File: config.mk
export PLATFORM = ihp-sg13g2
export DESIGN_NAME = pipelined_barrel_shifter
export DESIGN_NICKNAME = d
export VERILOG_FILES = /design/src/rtl/pipelined_barrel_shifter.sv
export SDC_FILE = /design/constraint.sdc
export NUM_CORES = 1
export LEC_CHECK = 0
export ABC_AREA = 1
export CAP_MARGIN = 20
export CORE_MARGIN = 24
export CORE_UTILIZATION = 56
export CTS_BUF_LIST = sg13g2_buf_16
export DETAILED_ROUTE_END_ITERATION = 12
export DONT_BUFFER_PORTS = 1
export PLACE_DENSITY_LB_ADDON = 0.1
export SKIP_CTS_REPAIR_TIMING = 1
export SLEW_MARGIN = 20
export SYNTH_ARGS = -nofsm -noshare
export SYNTH_HDL_FRONTEND = slang
export SYNTH_SLANG_ARGS = --single-unit
File: constraint.sdc
create_clock -name clock -period 5 [get_ports clock]
set_clock_uncertainty 0.05 [all_clocks]
set_input_delay 1 -clock clock [delete_from_list [all_inputs] [get_ports clock]]
set_output_delay 1 -clock clock [all_outputs]
set_load 0.02 [all_outputs]
File: src/rtl/pipelined_barrel_shifter.sv
`default_nettype none
// ============================================================================
//  Module      : pipelined_barrel_shifter
//  Description : Fully pipelined WIDTH-bit barrel shifter (SLL/SRL/SRA and
//                optional ROL). One log2 shift stage per pipeline register,
//                valid/ready backpressure, synchronous flush, sideband tag.
//                Optional feature macro: BARREL_ROTATE_EN (enables ROL on
//                op 2'b11; otherwise op 2'b11 passes data through unchanged).
//  Revision    : 1.0 - initial release
// ============================================================================
module pipelined_barrel_shifter #(
    parameter int WIDTH   = 32,
    parameter int TAG_W   = 5,
    parameter int SHAMT_W = $clog2(WIDTH)
) (
    input  logic               clock,
    input  logic               reset,
    input  logic               flush,
    input  logic               in_valid,
    output logic               in_ready,
    input  logic [WIDTH-1:0]   in_data,
    input  logic [SHAMT_W-1:0] in_shamt,
    input  logic [1:0]         in_op,
    input  logic [TAG_W-1:0]   in_tag,
    output logic               out_valid,
    input  logic               out_ready,
    output logic [WIDTH-1:0]   out_data,
    output logic [TAG_W-1:0]   out_tag,
    output logic               busy
);

    localparam logic [1:0] c_OP_SLL = 2'b00;
    localparam logic [1:0] c_OP_SRL = 2'b01;
    localparam logic [1:0] c_OP_SRA = 2'b10;

    // Stage registers. The shift amount is carried pre-aligned so that the
    // bit governing the next stage is always the MSB.
    logic [SHAMT_W-1:0] r_valid;
    logic [WIDTH-1:0]   r_data  [SHAMT_W];
    logic [SHAMT_W-1:0] r_shamt [SHAMT_W];
    logic [1:0]         r_op    [SHAMT_W];
    logic               r_sign  [SHAMT_W];
    logic [TAG_W-1:0]   r_tag   [SHAMT_W];

    // Per-stage sources (stage 0 from the ports, stage i from stage i-1).
    logic               w_src_valid [SHAMT_W];
    logic [WIDTH-1:0]   w_src_data  [SHAMT_W];
    logic [SHAMT_W-1:0] w_src_shamt [SHAMT_W];
    logic [1:0]         w_src_op    [SHAMT_W];
    logic               w_src_sign  [SHAMT_W];
    logic [TAG_W-1:0]   w_src_tag   [SHAMT_W];

    // Per-stage next values.
    logic [SHAMT_W-1:0] w_nxt_valid;
    logic [WIDTH-1:0]   w_nxt_data  [SHAMT_W];
    logic [SHAMT_W-1:0] w_nxt_shamt [SHAMT_W];

    logic w_adv;
    logic w_unused;

    // One shift step of a fixed distance; the fill depends on the op.
    function automatic logic [WIDTH-1:0] f_shift(
        input logic [WIDTH-1:0] d,
        input logic [1:0]       op,
        input logic             sgn,
        input int               amt
    );
        logic [WIDTH-1:0] res;
        res = d;
        case (op)
            c_OP_SLL: res = d << amt;
            c_OP_SRL: res = d >> amt;
            c_OP_SRA: res = sgn ? ~((~d) >> amt) : (d >> amt);
            default: begin
`ifdef BARREL_ROTATE_EN
                res = (d << amt) | (d >> (WIDTH - amt));
`else
                res = d;
`endif
            end
        endcase
        return res;
    endfunction

    // Pipeline advances whenever the output slot is empty or being drained.
    assign w_adv     = out_ready || !out_valid;
    assign in_ready  = w_adv && !flush;

    assign out_valid = r_valid[SHAMT_W-1];
    assign out_data  = r_data[SHAMT_W-1];
    assign out_tag   = r_tag[SHAMT_W-1];
    assign busy      = |r_valid;

    // Final-stage sideband fields have no consumer.
    assign w_unused  = ^{r_shamt[SHAMT_W-1], r_op[SHAMT_W-1], r_sign[SHAMT_W-1]};

    // Stage 0 is fed straight from the input port; the sign is captured here.
    assign w_src_valid[0] = in_valid && in_ready;
    assign w_src_data[0]  = in_data;
    assign w_src_shamt[0] = in_shamt;
    assign w_src_op[0]    = in_op;
    assign w_src_sign[0]  = in_data[WIDTH-1];
    assign w_src_tag[0]   = in_tag;

    generate
        for (genvar gi = 1; gi < SHAMT_W; gi++) begin : g_src
            assign w_src_valid[gi] = r_valid[gi-1];
            assign w_src_data[gi]  = r_data[gi-1];
            assign w_src_shamt[gi] = r_shamt[gi-1];
            assign w_src_op[gi]    = r_op[gi-1];
            assign w_src_sign[gi]  = r_sign[gi-1];
            assign w_src_tag[gi]   = r_tag[gi-1];
        end
    endgenerate

    // Stage i applies a shift of WIDTH>>(i+1) when its shamt bit is set.
    always_comb begin
        for (int i = 0; i < SHAMT_W; i++) begin
            w_nxt_valid[i] = w_src_valid[i];
            w_nxt_shamt[i] = w_src_shamt[i] << 1;
            w_nxt_data[i]  = w_src_data[i];
            if (w_src_shamt[i][SHAMT_W-1]) begin
                w_nxt_data[i] = f_shift(w_src_data[i], w_src_op[i],
                                        w_src_sign[i], WIDTH >> (i + 1));
            end
        end
    end

    // Stage registers: reset clears everything, flush kills valids, and all
    // stages move together only when the output can advance.
    always_ff @(posedge clock or posedge reset) begin
        if (reset) begin
            r_valid <= '0;
            for (int i = 0; i < SHAMT_W; i++) begin
                r_data[i]  <= '0;
                r_shamt[i] <= '0;
                r_op[i]    <= '0;
                r_sign[i]  <= 1'b0;
                r_tag[i]   <= '0;
            end
        end else if (flush) begin
            r_valid <= '0;
        end else if (w_adv) begin
            r_valid <= w_nxt_valid;
            for (int i = 0; i < SHAMT_W; i++) begin
                r_data[i]  <= w_nxt_data[i];
                r_shamt[i] <= w_nxt_shamt[i];
                r_op[i]    <= w_src_op[i];
                r_sign[i]  <= w_src_sign[i];
                r_tag[i]   <= w_src_tag[i];
            end
        end
    end

endmodule
`default_nettype wire

==> results of run 1 <==
-- per-stage QoR --
step | utilization | power (uW)
floorplan | - | 3550
global placement | 0.565 | 3680
detailed placement | 0.565 | 3690
CTS | 0.604 | 5140
global route | 0.604 | 5330
finish | 0.604 | 5120
-- report_power, final --
part,total (uW),internal [uW],switching (uW)
registers,2980,2710,269
clock network,1440,961,482
logic,696,275,421
-- cell families (layout without fill, tap and decap cells) --
family                    Yosys count  count (layout)  share of synthesized area
xor gates and xnor gates            7               7                    0.00471
DFF                               212             212                      0.481
and+or+nand+nor                   771             771                      0.275
buffers and inverters             220             274                     0.0858
muxes                              33              33                     0.0277
AOI/OAI and AO/OA                 291             291                      0.126
-- registers in the layout, summed over array words and instances (netlist names) --
signal / count
r_sign: 4
r_tag: 20
r_data: 128
r_op: 8
out_tag: 5
r_valid: 5
out_data: 32
r_shamt: 10
-- metal layers --
layer	part of all wire	GRT usage
Metal2	0.53	0.230
Metal3	0.44	0.135
Metal4	0.038	0.00162
Metal5	0.00075	0
-- final timing paths --
path,startpoint,cells after the start,slack (ns),endpoint
worst max-delay path,out_ready,11,2.34,r_data[80]
max in group asynchronous,reset,5,2.90,r_tag[13]
worst max register to register,r_valid[4],10,2.83,r_data[80]
min in group asynchronous,reset,1,1.02,r_data[113]
worst min register to register,r_valid[0],2,0.24,r_valid[0]
worst min-delay path,r_valid[0],2,0.24,r_valid[0]
-- layout make-up --
type | count | share of cell area
Sequential cell | 212 | 0.454
Multi-Input combinational cell | 1102 | 0.409
Clock buffer | 33 | 0.0654
Timing Repair Buffer | 165 | 0.0524
Inverter | 75 | 0.0186
Clock inverter | 1 | 0.000476
-- Yosys cell counts --
master / number / area, sq um
mux2_1: 33 / 599
o21ai_1: 59 / 535
nand3_1: 82 / 744
xnor2_1: 2 / 29.0
nor2_1: 176 / 1280
a21o_1: 9 / 114
a21oi_2: 7 / 102
nor2b_1: 33 / 299
nand2_2: 26 / 283
a21oi_1: 207 / 1880
inv_2: 1 / 7.26
xor2_1: 5 / 72.6
buf_2: 63 / 572
nand2_1: 440 / 3190
nor2_2: 2 / 21.8
a22oi_1: 9 / 97.6
nor3_1: 11 / 99.8
dfrbpq_1: 212 / 10400
nand4_1: 1 / 10.9
buf_8: 11 / 259
inv_4: 3 / 32.7
buf_1: 60 / 435
inv_1: 71 / 386
buf_4: 11 / 160
-- worst max-delay path, stage by stage --
cell and delay (ns):
inv_1 0.03, a21oi_1 0.42, buf_1 0.26, buf_1 0.16
buf_1 0.17, buf_1 0.15, buf_1 0.17, buf_1 0.17
nand2_1 0.08, nor2_1 0.06, a21oi_1 0.07
==> metrics.md, run 1 <==
| Metric | Value |
|---|---|
| Layout cell share with drive strength beyond 1 | `0.0460` |
| Clk sinks | `212` |
| Die area | `roughly 60,000 sq um` |
| Leakage | `between 1 and 1.5 uW` |
| Final Worst Setup Slack | `between 2 and 2.5 ns` |
| Register area share after synthesis | `0.481` |
| Fin Hold WS | `around 0.24 ns` |
| Hold WC Path Type | `reg2reg` |
| Clock Tree Buf Depth | `3` |
| Filler cell count | `around 2,100` |
| Crit path kind | `in2reg` |
| Initial antenna violation count | `0` |
| Final Hold Violating Endpoints | `0` |
| Post-synth cell types | `24` |
| Clock Latency Late Sink | `0.25 ns` |
| # IOs | `89` |
| Initial core utilization | `0.571` |
| WP data arrival | `roughly 2.7 ns` |
| Die height | `244 um` |
| Final min period | `around 2.7 ns` |
| Syn Nets | `approximately 1,600` |
| Initial drt markers | `677` |
| Metal3 routed WL | `approximately 17 mm` |
| Area Growth Syn to Fin | `5.92%` |
| CP Max Fanout | `8` |
| GPL Wtd Cong | `approximately 0.52` |
| Post-synthesis area per instance | `between 10 and 15 sq um` |
| Placed Area | `around 21,000 sq um` |
| Final setup viols | `0` |
| Register area | `between 10,000 and 15,000 sq um` |
| Total negative slack | `0 ns` |
| Non-filler instance count after layout | `between 1,500 and 2,000` |
| Vias | `just over 10,000` |
| Placeable Area | `about 38,000 sq um` |
| Cell Area, Synth | `between 20,000 and 25,000 sq um` |
| ANT nets after route | `0` |
| P per Cell Area | `approximately 220 nW/um^2` |
| PortBufs | `0` |
| Cells after Synth | `1,534` |
| Crit. End Element | `flip-flop` |
| Tapcell Cnt | `0` |
| Slew Limit Headroom | `0.783` |
| Max_cap viols | `0` |
| Worst-Margin Slew | `between 0.5 and 0.6 ns` |
| CP required | `5.08 ns` |
| # diodes | `0` |
| Detail Placement HPWL | `31.6 mm` |
| Metal2 WL | `roughly 21 mm` |
| First-pass GRT wire length | `64.2 mm` |
| DR pass1 iterations | `4` |
| GRT Util Overall | `0.0891` |
| Pin count of the biggest net entering global routing | `35` |
| Metal4 wire length | `1.51 mm` |
| Yosys reg bits | `212` |
| Ys Warns | `1` |
| Vias/cell | `around 6.3` |
| Grt total ovfl | `0` |
| Peak Freq | `0.376 GHz` |
| DRC violations left | `0` |
| CTS Buf Count | `32` |
| Die width | `approximately 240 um` |
| Max-fanout violation count | `0` |
| Status | `finished clean` |
| Dpl ws | `2.07 ns` |
| Most frequent cells in the layout | `nand2_1, dfrbpq_1, a21oi_1` |
| Nets | `roughly 1,600` |
| Commonest non-fill, non-tap cell in the layout | `nand2_1` |
| Final Max Tran Viols | `0` |
| Post-Place Cells | `about 1,600` |
| CTS root buffer | `buf_16` |
| Final Cycle Share | `0.532` |
| Unrepaired setup endpoints after global routing | `no` |
| Critical path startpoint category | `input port` |
| Design Area, Final | `roughly 23,000 sq um` |
| CTS tree | `done` |
| Clk slew on worst S/H paths | `around 0.020 ns` |
| Vias in the first global route | `a little over 10,000` |
| WL final | `between 40 and 50 mm` |
| Routed len/inst | `25.2 um` |
| Peak supply drop | `slightly above 0.005 V` |
| H-tree depth | `2` |
| Multi-input gate area | `a little over 9000 sq um` |
| Row count | `slightly above 50` |
Note: power is estimated with default switching activity, not from simulation.
==> run 2, diff against run 1 <==
==> constraint.sdc (replaced) <==
create_clock -name clock -period 2.53 [get_ports clock]
set_clock_uncertainty 0.05 [all_clocks]
set_input_delay 0.506 -clock clock [delete_from_list [all_inputs] [get_ports clock]]
set_output_delay 0.506 -clock clock [all_outputs]
set_load 0.02 [all_outputs]
==> metrics.md, run 2 (same netlist as run 1, synthesis figures left out) <==
| Metric | Value |
|---|---|
| WP data arrival | `1.77 ns (-0.97 ns)` |
| Initial core utilization | `0.571 (unchanged)` |
| Post-Place Cells | `1,551 (-0.19%)` |
| Register area | `10,400 sq um (unchanged)` |
| Detail Placement HPWL | `31.6 mm (about the same)` |
| Peak supply drop | `0.00896 V (+74%)` |
| CTS root buffer | `buf_16` |
| Multi-input gate area | `9360 sq um (unchanged)` |
| Die height | `244 um (unchanged)` |
| Design Area, Final | `22,900 sq um (+0.11%)` |
| Clock Tree Buf Depth | `3 (unchanged)` |
| Clk slew on worst S/H paths | `0.02 ns (about the same)` |
| Crit path kind | `in2reg` |
| CTS tree | `done` |
| Hold WC Path Type | `reg2reg` |
| Final Cycle Share | `0.671` |
| Peak Freq | `0.589 GHz` |
| Unrepaired setup endpoints after global routing | `no` |
| Filler cell count | `2,058 (-1.7%)` |
| Die area | `59,700 sq um (unchanged)` |
| Nets | `1,634 (-0.18%)` |
| Max_cap viols | `0 (unchanged)` |
| Final Hold Violating Endpoints | `0 (unchanged)` |
| Placed Area | `21,400 sq um (+0.12%)` |
| First-pass GRT wire length | `63.9 mm (-0.44%)` |
| ANT nets after route | `0 (unchanged)` |
| Most frequent cells in the layout | `nand2_1, dfrbpq_1, a21oi_1` |
| Final setup viols | `0 (unchanged)` |
| Clock Latency Late Sink | `0.25 ns (about the same)` |
| Status | `finished clean` |
| # IOs | `89 (unchanged)` |
| CP Max Fanout | `8 (unchanged)` |
| Vias in the first global route | `10,200 (+0.46%)` |
| CP max stage delay | `0.28 ns (-0.14 ns)` |
| RR Startpoint | `r_valid[4]` |
| Crit-path slowest cell | `a21oi_1` |
| # diodes | `0 (unchanged)` |
| Max FFs per register | `128 (unchanged)` |
| Crit path launch | `out_ready` |
| Final min period | `between 1.5 and 2 ns` |
| DRC violations left | `0 (unchanged)` |
| Most common cell type on the critical path | `buf_1` |
| Top Family by Delay on Critical Path | `buffers and inverters` |
| Layout cell share with drive strength beyond 1 | `0.0543 (+0.00829)` |
| Max-fanout violation count | `0 (unchanged)` |
| Final Core Density | `0.605 (+0.000672)` |
| Row count | `51 (unchanged)` |
| Area Growth Syn to Fin | `6.04%` |
| Tapcell Cnt | `0 (unchanged)` |
| P per Cell Area | `443 nW/um^2 (+98%)` |
| Commonest non-fill, non-tap cell in the layout | `nand2_1` |
| Final Max Tran Viols | `0 (unchanged)` |
| CTS Buf Count | `32 (unchanged)` |
| Leakage | `1.05 uW (+1.2%)` |
| Pin count of the biggest net entering global routing | `35 (unchanged)` |
| Routed len/inst | `25.4 um (+0.69%)` |
| Reg with most FFs | `r_data` |
| WL final | `40.2 mm (+0.50%)` |
| Vias | `10,100 (+0.37%)` |
| Hold path start | `r_shamt[17]` |
| Non-filler instance count after layout | `1,585 (-0.19%)` |
| Worst Path Buf+Inv | `5 (-2)` |
| CP required | `2.60 ns (-2.48 ns)` |
| Worst-Margin Slew | `0.377 ns (-0.168 ns)` |
| Clk sinks | `212 (unchanged)` |
| CP cell instances | `inv_1 > a21oi_1 > buf_1 > buf_1 > buf_1 > buf_1 > nor2_1 > nor2_1` |
| Critical path startpoint category | `input port` |
| DR pass1 iterations | `4 (unchanged)` |
| Die width | `244 um (unchanged)` |
| Initial antenna violation count | `0 (unchanged)` |
| PortBufs | `0 (unchanged)` |
| Power after layout | `10,100 uW (+98%)` |
| Placeable Area | `37,800 sq um (unchanged)` |
| Grt total ovfl | `0 (unchanged)` |
| Vias/cell | `6.37 (+0.56%)` |
| Total negative slack | `0 ns (unchanged)` |
| Initial drt markers | `611 (-9.7%)` |
| Slew Limit Headroom | `0.850 (+0.0669)` |
| GRT Util Overall | `0.0889 (-0.000211)` |
| Crit. End Element | `flip-flop` |
| GPL Wtd Cong | `0.532 (+2.3%)` |
| H-tree depth | `2 (unchanged)` |
run 2: worst min-delay path: cells and delay by family (launching register included):
kind | cells | cell delay (ns)
flip-flops | 1 | 0.17
AND/OR/NAND/NOR | 1 | 0.04
AO/OA/AOI/OAI | 1 | 0.04
run 2: routing by layer:
layer	up-vias	global-route usage	wire (um)
Metal1	5177	-	-
Metal2	4654	0.229	21100
Metal3	258	0.135	17500
Metal4	5	0.00198	1690
Metal5	-	0	7
run 2: worst paths after layout:
| kind | to | slack [ns] | depth (start not counted) |
|---|---|---|---|
| max in group asynchronous | r_data[34] | 1.30 | 5 |
| min in group asynchronous | r_data[114] | 0.38 | 1 |
| hold / removal | r_shamt[13] | 0.23 | 2 |
| setup / recovery | r_data[53] | 0.83 | 8 |
| setup reg to reg | r_data[53] | 0.84 | 7 |
| hold reg to reg | r_shamt[13] | 0.23 | 2 |
run 2: layout make-up:
class	instances	area share
Clock buffer	33	0.0654
Clock inverter	1	0.000475
Inverter	75	0.0189
Multi-Input combinational cell	1102	0.409
Sequential cell	212	0.454
Timing Repair Buffer	162	0.0532
run 2: power by group:
part	internal, uW	switching (uW)
logic	546	836
registers	5360	531
clock network	1900	964
run 2: through the flow:
step                      setup slack, ns  hold slack, ns
final                               0.831           0.234
after floorplan                     0.835           0.218
after global routing                0.625           0.234
after global placement              0.638           0.223
after CTS                           0.793           0.231
after detailed placement            0.563           0.235
==> run 3, diff against run 2 <==
==> constraint.sdc (replaced) <==
create_clock -name clock -period 1.5 [get_ports clock]
set_clock_uncertainty 0.05 [all_clocks]
set_input_delay 0.3 -clock clock [delete_from_list [all_inputs] [get_ports clock]]
set_output_delay 0.3 -clock clock [all_outputs]
set_load 0.02 [all_outputs]
==> metrics.md, run 3 (same netlist as run 1, synthesis figures left out) <==
| Metric | Value |
|---|---|
| Final setup viols | `0 (unchanged)` |
| Vias in the first global route | `10,300 (+0.97%)` |
| Row count | `51 (unchanged)` |
| Power after layout | `17,200 uW (+70%)` |
| Clk slew on worst S/H paths | `0.02 ns (about the same)` |
| CTS Buf Count | `32 (unchanged)` |
| Peak supply drop | `0.0358 V (+300%)` |
| CTS root buffer | `buf_16` |
| Critical path startpoint category | `flip-flop` |
| Peak Freq | `~0.79 GHz` |
| Initial core utilization | `0.571 (unchanged)` |
| Status | `finished clean` |
| Slew Limit Headroom | `0.845 (-0.00480)` |
| Nets | `1,670 (+2.2%)` |
| Pin count of the biggest net entering global routing | `35 (unchanged)` |
| Initial drt markers | `657 (+7.5%)` |
| Final Cycle Share | `0.846` |
| Final Hold Violating Endpoints | `0 (unchanged)` |
| Commonest non-fill, non-tap cell in the layout | `nand2_1` |
| Area Growth Syn to Fin | `8.28%` |
| Tapcell Cnt | `0 (unchanged)` |
| Worst Path Buf+Inv | `4 (-1)` |
| Layout cell share with drive strength beyond 1 | `0.0765 (+0.0222)` |
| Total negative slack | `0 ns (unchanged)` |
| CP Max Fanout | `8 (unchanged)` |
| Clock Tree Buf Depth | `3 (unchanged)` |
| Top Family by Delay on Critical Path | `buffers and inverters` |
| Die height | `244 um (unchanged)` |
| Worst-Margin Slew | `0.389 ns (+0.0120 ns)` |
| PortBufs | `0 (unchanged)` |
| Clock Latency Late Sink | `0.25 ns (about the same)` |
| First-pass GRT wire length | `66.3 mm (+3.7%)` |
| Placeable Area | `37,800 sq um (unchanged)` |
| Max_cap viols | `0 (unchanged)` |
| Metal2 GRT Util | `0.242 (+0.0133)` |
| WP data arrival | `1.34 ns (-0.43 ns)` |
| Max FFs per register | `128 (unchanged)` |
| Crit path kind | `reg2reg` |
| Reg with most FFs | `r_data` |
| Routed len/inst | `25.6 um (+0.98%)` |
| GPL Wtd Cong | `0.531 (-0.21%)` |
| CP max stage delay | `0.23 ns (-0.05 ns)` |
| CP required | `1.57 ns (-1.03 ns)` |
| GRT Metal3 Usage | `0.136 (+0.00121)` |
| Busiest layer in global routing | `Metal2` |
| H-tree depth | `2 (unchanged)` |
| Vias | `10,300 (+1.9%)` |
| ANT nets after route | `0 (unchanged)` |
| # IOs | `89 (unchanged)` |
| Max-fanout violation count | `0 (unchanged)` |
| Dpl ws | `0.145 ns (-0.418 ns)` |
| CP cell instances | `inv_1 > a21oi_2 > inv_1 > buf_1 > buf_1 > a21oi_1 > a21oi_1` |
| Most frequent cells in the layout | `nand2_1, dfrbpq_1, a21oi_1` |
| Crit-path slowest cell | `dfrbpq_1` |
| Die width | `244 um (unchanged)` |
| Final Max Tran Viols | `0 (unchanged)` |
| Initial antenna violation count | `0 (unchanged)` |
| # diodes | `0 (unchanged)` |
| Final Worst Setup Slack | `0.231 ns (-0.600 ns)` |
| Crit. End Element | `flip-flop` |
| Metal4 GRT Util | `0.00353 (+0.00154)` |
| Grt total ovfl | `0 (unchanged)` |
| Vias/cell | `6.35 (-0.32%)` |
| Die area | `59,700 sq um (unchanged)` |
| DR pass1 iterations | `5 (+1)` |
| Clk sinks | `212 (unchanged)` |
| Detail Placement HPWL | `32.9 mm (+4.3%)` |
| Final min period | `around 1.3 ns` |
| CTS tree | `done` |
| Hold WC Path Type | `in2reg` |
| Unrepaired setup endpoints after global routing | `no` |
| Leakage | `1.03 uW (-2.0%)` |
| GRT Util Overall | `0.0925 (+0.00362)` |
| P per Cell Area | `736 nW/um^2 (+66%)` |
| DRC violations left | `0 (unchanged)` |
| WL final | `41.6 mm (+3.3%)` |
[run 3: through the flow]
step | hold slack (ns) | instances | instance area [sq um] | utilization
after global routing | 0.0348 | 1621 | 23400 | 0.618
final | 0.0534 | 1621 | 23400 | 0.618
after global placement | 0.225 | 1587 | 21900 | 0.578
after CTS | 0.0318 | 1621 | 23400 | 0.618
after detailed placement | 0.227 | 1587 | 21900 | 0.578
after floorplan | 0.218 | 1534 | 21600 | -
[run 3: where the power goes]
group / internal (uW) / switching, uW / total [uW]
Combinational: 992 / 1430 / 2430
Sequential: 9040 / 903 / 9940
Clock: 3200 / 1620 / 4830
[run 3: cell type report]
cell class	count	area (sq um)
Multi-Input combinational cell	1102	9360
Timing Repair Buffer	198	1700
Inverter	75	432
Fill cell	2029	14500
Clock inverter	1	10.9
Sequential cell	212	10400
Clock buffer	33	1500
[run 3: final timing paths]
path,from,to,slack (ns),cells after the start
setup reg to reg,r_shamt[9],out_data[24],0.23,7
setup / recovery,r_shamt[9],out_data[24],0.23,7
min in group asynchronous,reset,r_data[104],0.25,2
max in group asynchronous,reset,r_data[63],0.71,3
hold reg to reg,r_shamt[17],r_shamt[13],0.24,2
hold / removal,flush,r_valid[4],0.05,1
[run 3: per-layer routing]
metal,routed length [um],vias to the layer above
Metal1,-,5260
Metal2,21700,4718
Metal3,17700,312
Metal4,2110,0
Metal5,0,-
[run 3: worst register-to-register path, stage by stage (launching register included)]
cell and delay (ns):
dfrbpq_1 0.23, inv_1 0.11, a21oi_2 0.13, inv_1 0.16, buf_1 0.13, buf_1 0.15
a21oi_1 0.12, a21oi_1 0.08
